==> config.mk <==
export PLATFORM = ihp-sg13g2
export DESIGN_NAME = fetch_stage
export DESIGN_NICKNAME = d
export VERILOG_FILES = /design/src/rtl/pipe_pkg.sv /design/src/rtl/if_id_reg.sv /design/src/rtl/fetch_stage.sv
export SDC_FILE = /design/constraint.sdc
export NUM_CORES = 1
export LEC_CHECK = 0
export ABC_AREA = 1
export BUFFER_PORTS_ARGS = -buffer_cell sg13g2_buf_1
export CAP_MARGIN = 20
export CORE_MARGIN = 22
export CORE_UTILIZATION = 53
export DETAILED_ROUTE_END_ITERATION = 7
export GPL_TIMING_DRIVEN = 0
export PLACE_DENSITY_LB_ADDON = 0.05
export SETUP_SLACK_MARGIN = 0.05
export SYNTH_ARGS = -nofsm -noshare
export SYNTH_HDL_FRONTEND = slang
export SYNTH_SLANG_ARGS = --single-unit
==> constraint.sdc <==
create_clock -name clk -period 2.1 [get_ports clk]
set_clock_uncertainty 0.2 [all_clocks]
set_input_delay 0.105 -clock clk [delete_from_list [all_inputs] [get_ports clk]]
set_output_delay 0.105 -clock clk [all_outputs]
set_load 0.01 [all_outputs]
==> src/rtl/pipe_pkg.sv <==
// Shared pipeline types and constants used by fetch, decode and the hazard unit.
package pipe_pkg;

    typedef logic [15:0] instr_t;

    localparam instr_t      NOP_INSTR = 16'h0800;
    localparam logic [15:0] RESET_PC  = 16'h0000;

    typedef enum logic [1:0] {
        ST_RUN  = 2'd0,
        ST_WAIT = 2'd1,
        ST_HALT = 2'd2
    } fetch_state_t;

endpackage

==> src/rtl/if_id_reg.sv <==
// IF/ID pipeline latch: inject-NOP beats load, and neither means hold.
module if_id_reg
    import pipe_pkg::*;
#(
    parameter instr_t      NOP_VAL   = NOP_INSTR,
    parameter logic [15:0] PC2_RESET = RESET_PC
) (
    input  logic        clk,
    input  logic        rst,
    input  logic        load,
    input  logic        inject_nop,
    input  instr_t      instr_in,
    input  logic [15:0] pc2_in,
    output instr_t      instr,
    output logic [15:0] pc2,
    output logic        valid
);

    // pc2 is left alone on a bubble; consumers only look at it when valid.
    always_ff @(posedge clk) begin
        if (!rst) begin
            instr <= NOP_VAL;
            pc2   <= PC2_RESET;
            valid <= 1'b0;
        end else if (inject_nop) begin
            instr <= NOP_VAL;
            valid <= 1'b0;
        end else if (load) begin
            instr <= instr_in;
            pc2   <= pc2_in;
            valid <= 1'b1;
        end
    end

endmodule

==> src/rtl/fetch_stage.sv <==
// IF stage: PC, imem request FSM (RUN/WAIT/HALT), one-entry redirect buffer, IF/ID latch.
// Optional FETCH_PERF_EN adds saturating fetch/stall counters.
module fetch_stage
    import pipe_pkg::instr_t, pipe_pkg::fetch_state_t,
           pipe_pkg::ST_RUN, pipe_pkg::ST_WAIT, pipe_pkg::ST_HALT;
#(
    parameter logic [15:0] RESET_PC  = pipe_pkg::RESET_PC,
    parameter instr_t      NOP_INSTR = pipe_pkg::NOP_INSTR,
    parameter logic [15:0] PC_INC    = 16'd2
) (
    input  logic         clk,
    input  logic         rst,
    input  logic         hold,
    input  logic         flush,
    input  logic         redirect_valid,
    input  logic [15:0]  redirect_pc,
    input  logic         halt_in,
    output logic         imem_rd,
    output logic [15:0]  imem_addr,
    input  instr_t       imem_rdata,
    input  logic         imem_done,
    input  logic         imem_stall,
    output logic [15:0]  pc,
    output instr_t       if_id_instr,
    output logic [15:0]  if_id_pc2,
    output logic         if_id_valid,
    output logic         fetch_stall,
    output logic         halted,
`ifdef FETCH_PERF_EN
    output logic [31:0]  perf_fetch_cnt,
    output logic [31:0]  perf_stall_cnt,
`endif
    output fetch_state_t fsm_state
);

    fetch_state_t state, state_n;
    logic [15:0]  pc_n, pend_pc, pend_pc_n, redir, pc_inc;
    logic         pend_valid, pend_valid_n, halt_pend, halt_pend_n;
    logic         rd, load, nop;

    assign redir     = {redirect_pc[15:1], 1'b0};
    assign pc_inc    = pc + PC_INC;
    assign imem_rd   = rst & rd;
    assign imem_addr = pc;
    assign fetch_stall = rst & ((state == ST_WAIT) | (rd & imem_stall));
    assign halted    = rst & (state == ST_HALT);
    assign fsm_state = state;

    always_comb begin
        state_n      = state;
        pc_n         = pc;
        pend_valid_n = pend_valid;
        pend_pc_n    = pend_pc;
        halt_pend_n  = halt_pend;
        rd           = 1'b0;
        load         = 1'b0;
        nop          = 1'b0;
        case (state)
            ST_RUN: begin
                rd = ~hold & ~halt_in;
                if (halt_in) begin
                    state_n = ST_HALT;
                    nop     = 1'b1;
                end else if (redirect_valid) begin
                    nop = 1'b1;
                    // A request already on the bus must be drained before the PC may move.
                    if (rd && !imem_done) begin
                        state_n      = ST_WAIT;
                        pend_valid_n = 1'b1;
                        pend_pc_n    = redir;
                    end else begin
                        pc_n = redir;
                    end
                end else if (hold) begin
                    nop = flush;
                end else if (imem_done) begin
                    pc_n = pc_inc;
                    nop  = flush;
                    load = ~flush;
                end else begin
                    state_n = ST_WAIT;
                    nop     = 1'b1;
                end
            end
            ST_WAIT: begin
                rd = 1'b1;
                if (halt_in) halt_pend_n = 1'b1;
                if (redirect_valid) begin
                    pend_valid_n = 1'b1;
                    pend_pc_n    = redir;
                end
                nop = flush | redirect_valid | (~hold & ~imem_done);
                if (imem_done) begin
                    state_n      = ST_RUN;
                    pend_valid_n = 1'b0;
                    halt_pend_n  = 1'b0;
                    if (halt_pend || halt_in) begin
                        state_n = ST_HALT;
                        nop     = 1'b1;
                    end else if (redirect_valid) begin
                        pc_n = redir;
                    end else if (pend_valid) begin
                        pc_n = pend_pc;
                        if (!hold) nop = 1'b1;
                    end else if (!hold) begin
                        // Under hold the word is dropped and refetched from the same pc.
                        pc_n = pc_inc;
                        load = ~flush;
                    end
                end
            end
            ST_HALT: begin
                nop = 1'b1;
            end
            default: begin
                state_n = ST_RUN;
            end
        endcase
    end

    always_ff @(posedge clk) begin
        if (!rst) begin
            state      <= ST_RUN;
            pc         <= RESET_PC;
            pend_valid <= 1'b0;
            pend_pc    <= RESET_PC;
            halt_pend  <= 1'b0;
        end else begin
            state      <= state_n;
            pc         <= pc_n;
            pend_valid <= pend_valid_n;
            pend_pc    <= pend_pc_n;
            halt_pend  <= halt_pend_n;
        end
    end

    if_id_reg #(
        .NOP_VAL   (NOP_INSTR),
        .PC2_RESET (RESET_PC)
    ) u_if_id (
        .clk        (clk),
        .rst        (rst),
        .load       (load),
        .inject_nop (nop),
        .instr_in   (imem_rdata),
        .pc2_in     (pc_inc),
        .instr      (if_id_instr),
        .pc2        (if_id_pc2),
        .valid      (if_id_valid)
    );

`ifdef FETCH_PERF_EN
    always_ff @(posedge clk) begin
        if (!rst) begin
            perf_fetch_cnt <= 32'd0;
            perf_stall_cnt <= 32'd0;
        end else begin
            if (load && (perf_fetch_cnt != 32'hFFFF_FFFF))
                perf_fetch_cnt <= perf_fetch_cnt + 32'd1;
            if ((fetch_stall || hold) && (perf_stall_cnt != 32'hFFFF_FFFF))
                perf_stall_cnt <= perf_stall_cnt + 32'd1;
        end
    end
`endif

endmodule

---- Yosys cells after proc, flatten, opt, wreduce, memory -nomap -nowiden ----
Cells that the tools add are included.
W data, S select, Z words.
word-level totals
  register bits after elaboration ......... 69
  output and inout port bits .............. 70
cells by class
  $add $sub $neg .......................... 1
  equality and inequality tests ........... 16
  muxes and demuxes ....................... 53
  bitwise logic cells ..................... 16
  reduce and logical (&&, ||, !) cells .... 13
operators by type and width
  cell                     count
  $mux W16                 14
  $pmux W16 S2             2
  $mux W1                  25
  $add A16 B2 Y16 const B  1
  $ne A4 B4 Y1 const B     4
  $reduce_and A5 Y1        3
  $mux W2                  7
  $ne A2 B2 Y1 const B     6
  $ne A3 B3 Y1 const B     4
  $reduce_and A8 Y1        1
  $not A1 Y1               7
  $and A1 B1 Y1            6
  $pmux W1 S2              3
  $pmux W2 S3              1
  $reduce_and A2 Y1        2
  $reduce_bool A2 Y1       2
  $or A1 B1 Y1             3
  $pmux W1 S3              1
  $eq A2 B1 Y1 const B     1
  $eq A2 B2 Y1 const B     1
  $logic_not A2 Y1         1
  $reduce_or A2 Y1         1
  $logic_and A1 B1 Y1      1
  $logic_not A1 Y1         1
  $logic_or A1 B1 Y1       1

---- Logic depth before layout (Yosys ltp) ----
  depth after elaboration ................. 11
  gate-level depth with buffers ........... 11
  depth with buffers taken out ............ 11

---- By module ----
Synthesis repeated with hierarchy kept, for this count alone.
unflattened totals
  cell total of the unflattened synthesis .. 468
  area total of the unflattened synthesis .. 6702.4 um^2
modules (own cells, without submodules)
  module       times used  cells each  area an instance (um^2)  seq. area each (um^2)
  fetch_stage  1           291         3842.9                   1665.6
  if_id_reg    1           177         2859.5                   1616.6

---- Worst setup path before layout ----
No wires, ideal clock.
  path type ............................... register to register
  start point ............................. reg pc[1] (netlist: imem_addr[1])
  end point ............................... reg pc[15] (netlist: imem_addr[15])
  library setup time ...................... 0.124 ns
  data arrival time ....................... 1.317 ns
  data required time ...................... 1.776 ns
  path slack .............................. 0.460 ns
  cell stages (with the launch flop) ...... 11
  period minus slack after synthesis ...... 1.640 ns
  cell sequence ........................... dfrbpq_1 > nand2_2 > nor3_2 > nand4_1 > nor3_2 > nand3_1 > nor3_2 > nand2_2 > nand2b_2 > nand3_1 > a21oi_1
between the ends
  longest elaborated chain between the ends .. 7
  elaborated cells between the ends (all ways) .. 11
  classes of those cells .................. 1 x add/sub; 10 x mux
RTL lines
  element                 line                RTL
  from (decl)             fetch_stage.sv:23   output logic [15:0] pc,
  from (signal assigned)  fetch_stage.sv:130  pc <= pc_n;
  $add A16 B2 Y16 (*)     fetch_stage.sv:42   assign pc_inc = pc + PC_INC;
  $mux W16                fetch_stage.sv:105  end else if (!hold) begin
  $mux W16                fetch_stage.sv:102  end else if (pend_valid) begin
  $mux W16                fetch_stage.sv:100  end else if (redirect_valid) begin
  $mux W16                fetch_stage.sv:97   if (halt_pend || halt_in) begin
  $mux W16                fetch_stage.sv:93   if (imem_done) begin
  $pmux W16 S2 (*)        fetch_stage.sv:58   case (state)
Every way passes the cells marked *; elsewhere a longest branch is shown, timed or not. The select of a mux whose other input is x is not followed.
A chain may end at the register's enable or synchronous reset.

---- Final worst setup path ----
  start point ............................. in redirect_valid
  end point ............................... reg pend_pc[9]
between the ends
  longest elaborated chain between the ends .. 2
  elaborated cells between the ends (all ways) .. 3
  classes of those cells .................. 2 x eq/ne; 1 x reduce/logical
RTL lines
  element                                 line                RTL
  from (decl)                             fetch_stage.sv:15   input logic redirect_valid,
  $ne A2 B2 Y1 (no source line)           -
  $reduce_and A5 Y1 (no source line) (*)  -
  to (signal assigned)                    fetch_stage.sv:132  pend_pc <= pend_pc_n;
  to (decl)                               fetch_stage.sv:37   logic [15:0] pc_n, pend_pc, pend_pc_n, redir, pc_inc;
Every way passes the cells marked *; elsewhere a longest branch is shown, timed or not.

==> key figures <==
Worst setup path
  – Reg2Reg Setup Slack: ~180 ps
  – CP Data Arrival Time: 1950 ps
  – Reg2reg start: imem_addr[1]$_SDFFE_PN0P_
  – Cell mode on critical path: buf_1
  – CP max FO: 8
  – CP max stage cell: dlygate4sd3_1
  – Crit-path cells: dlygate4sd3_1 -> buf_1 -> buf_1 -> buf_1 -> nand3_1 -> buf_1 -> buf_1 -> buf_1 -> o21ai_1 -> dlygate4sd3_1 -> a21oi_1
  – WP data required: ~2100 ps
  – Crit Path Class: in -> reg
  – Reg2reg path depth: 9
  – R2R Path End: u_if_id.pc2[15]$_SDFFE_PN0P_
  – CP max stage delay: between 300 and 400 ps
  – Crit path from: redirect_valid
  – Startpoint Class: input pin
  – Crit path capture type: register

Pwr
  – Final Power: 3.46 mW
  – Pwr/cell area: 392 nW/µm²
  – P_leak: approximately 210 nW
  – VDD IR max: about 7.2 mV

Yosys
  – Mux share of post-synthesis cell area: 0
  – Yosys warning count: 1
  – Seq/Total Area, Yosys: 0.513
  – Largest family of logic cells by synthesized area: compound AO/OA/AOI/OAI gates
  – Mean Syn Cell Area: 14.6 µm²
  – XOR/XNOR Fraction of Synth Area: 0.0138
  – Post-synth cell types: 22
  – Compound-Gate Fraction of Synth Area: 0.238
  – Post-synthesis simple-gate area fraction: 0.127
  – Cells after Synth: roughly 430
  – Post-synthesis instance area: ~6300 µm²
  – #FFs+latches synth: 66

Layout
  – Final Instance Area: slightly below 9000 µm²
  – Multi-input logic area: between 2000 and 2500 µm²
  – Fin nets: 725
  – Most common cell after layout, fill and taps aside: buf_1
  – Commonest non-fill, non-tap cells in the layout: buf_1, inv_1, a21oi_1
  – Layout Cells excl Fill: 697
  – Total of fill cells in the finished design: 555
  – Area delta synth->final: 39.9%
  – Register area: 3230 µm²
  – Fraction of layout cells with a size suffix above 1: 0.0430
  – N_diodes: 0

Floorplan
  – CORE AREA: 11500 µm²
  – Die Ht: about 150 µm
  – Die X: between 150 and 200 µm
  – Ports: 110
  – Row count: 28
  – Taps Inserted: 0
  – Starting Density: 0.547
  – Die Area: 23400 µm²

GRT
  – Total GRT Usage: 0.0938
  – Largest net degree at the start of global routing: 17
  – First-pass GRT wire length: approximately 25000 µm
  – Vias in the first global route: about 3.7k
  – Total congestion overflow: 0
  – Initial antenna violation count: 0

STA
  – Period minus WS final: a little under 2000 ps
  – Final Max Tran Viols: 0
  – Final TNS setup: 0 ps
  – Crit share post-route: 0.919
  – Final setup vio count: 0
  – Fin. Hold Viols: 0
  – RSZ-0062 raised after global routing: yes
  – Slew @ Worst Pin: 301 ps
  – Max-fanout violation count: 1
  – Slew margin rel.: 0.880
  – Maximum clock frequency: 518 MHz
  – WHS: around 57 ps

Drt
  – Routed Metal4 length: between 500 and 600 µm
  – Antenna Nets Post-Route: 0
  – Routed length on Metal2: roughly 8600 µm
  – First-pass DRT Iterations: 4
  – Remaining DRCs: 0
  – Metal3 Wirelength: 6790 µm
  – Routed wire length: between 15000 and 20000 µm
  – Via-to-Cell Ratio: 5.24
  – Via Count: about 3.7k
  – Detailed router's first-iteration violation count: approximately 210
  – Wirelength per Cell: between 20 and 25 µm

Clock network
  – CTS Buffer Depth: 2
  – Root Driver: buf_4
  – Clk Latency, worst-skew pair: 330 ps
  – CTS tree: done
  – CTS sink count: 66
  – Clock-pin slew on the worst setup and hold paths: approximately 30 ps
  – TritonCTS Buffers: 17
  – H-tree levels: 4

Place
  – GP Congestion: between 0.5 and 0.6
  – Port Buffers: between 100 and 150
  – Post-DP Area: about 7700 µm²
  – Dpl cells: roughly 630
  – DP HPWL: around 13000 µm

Hold path
  – Worst Hold Class: in -> reg
  – Worst hold endpoint: fsm_state[1]$_SDFFE_PN0P_
  – WHS Path Cells: 8
  – Hold path start: hold

Run status
  – Failing checks: max-fanout violations
  – Status: finished, violations left

Run
  – Maxcap violations: 0
-- worst max-delay path, delay by kind of cell --
family / cells / cell delay (ps)
buf+inv: 8 / 1570
compound gates: 2 / 150
simple gates: 1 / 110
-- synth_stat cells --
master | n | area (µm²)
nand3_1 | 14 | 127
a21o_1 | 2 | 25.4
dfrbpq_1 | 66 | 3230
and3_1 | 1 | 12.7
a221oi_1 | 14 | 203
nor2b_1 | 3 | 27.2
nor3_2 | 3 | 49.0
buf_1 | 41 | 298
and2_1 | 2 | 18.1
nor3_1 | 14 | 127
nand2_1 | 20 | 145
inv_1 | 68 | 370
nand2_2 | 2 | 21.8
tielo | 1 | 7.26
a21oi_1 | 71 | 644
xnor2_1 | 6 | 87.1
o21ai_1 | 69 | 626
nor2_2 | 2 | 21.8
tiehi | 1 | 7.26
nand2b_2 | 1 | 14.5
nor2_1 | 30 | 218
nand4_1 | 2 | 21.8
-- power breakdown --
group,internal [mW],switching [mW]
Clock,0.593,0.377
Sequential,1.84,0.0739
Combinational,0.226,0.348
-- worst max-delay path by stage --
| stage | endpoint | slack, ps | cells past startpoint |
|---|---|---|---|
| floorplan | imem_addr[15]$_SDFFE_PN0P_ | 460 | 10 |
| global route | imem_addr[15]$_SDFFE_PN0P_ | 40 | 9 |
| finish | pend_pc[9]$_SDFFE_PN0P_ | 170 | 11 |
| global placement | imem_addr[9]$_SDFFE_PN0P_ | 250 | 10 |
| CTS | u_if_id.instr[14]$_SDFFE_PP0P_ | 160 | 13 |
| detailed placement | imem_addr[13]$_SDFFE_PN0P_ | 30 | 12 |
-- final cells by class --
class                   count  area share
flip-flops and latches     66       0.366
multi-input cells         256       0.272
repair buffers            166       0.176
tie cells                  69      0.0568
clock buffers              17      0.0444
inverters                  68      0.0419
plain buffers              41      0.0337
clock inverters            14     0.00864
-- logic make-up (layout without fill, tap and decap cells) --
logic type / after synthesis / count (layout)
DFF: 66 / 66
buffers and inverters: 109 / 306
other: 2 / 69
AOI/OAI and AO/OA: 156 / 156
xor gates and xnor gates: 6 / 6
and+or+nand+nor: 94 / 94
-- through the flow --
step | worst slack, ps | utilization
detailed placement | 32.6 | 0.668
global placement | 253 | 0.654
CTS | 157 | 0.763
global route | 40.5 | 0.765
floorplan | 460 | -
finish | 169 | 0.765
-- registers in the layout (all words and copies together), names as in the netlist --
name and count:
u_if_id.instr 16, pend_pc 15, u_if_id.pc2 15, fsm_state 2
u_if_id.valid 1, imem_addr 15, pend_valid 1, halt_pend 1
-- layer usage --
layer | share of wire | global-route usage | up-vias
Metal4 | 0.036 | 0.000196 | 0
Metal3 | 0.43 | 0.143 | 103
Metal5 | 0 | 0 | -
Metal1 | - | - | 1941
Metal2 | 0.54 | 0.244 | 1609
-- repair_timing --
| action | 4_1_cts | 5_1_grt |
|---|---|---|
| endpoints found under the setup margin | 4 | 17 |
| gates resized for setup | 1 | 4 |
| pin swaps | 1 | 1 |
| hold buffers | 38 | 0 |
| hold endpoints to repair | 52 | 0 |
| setup buffers | 1 | 1 |
No activity file was read; power rests on OpenSTA's default activity.
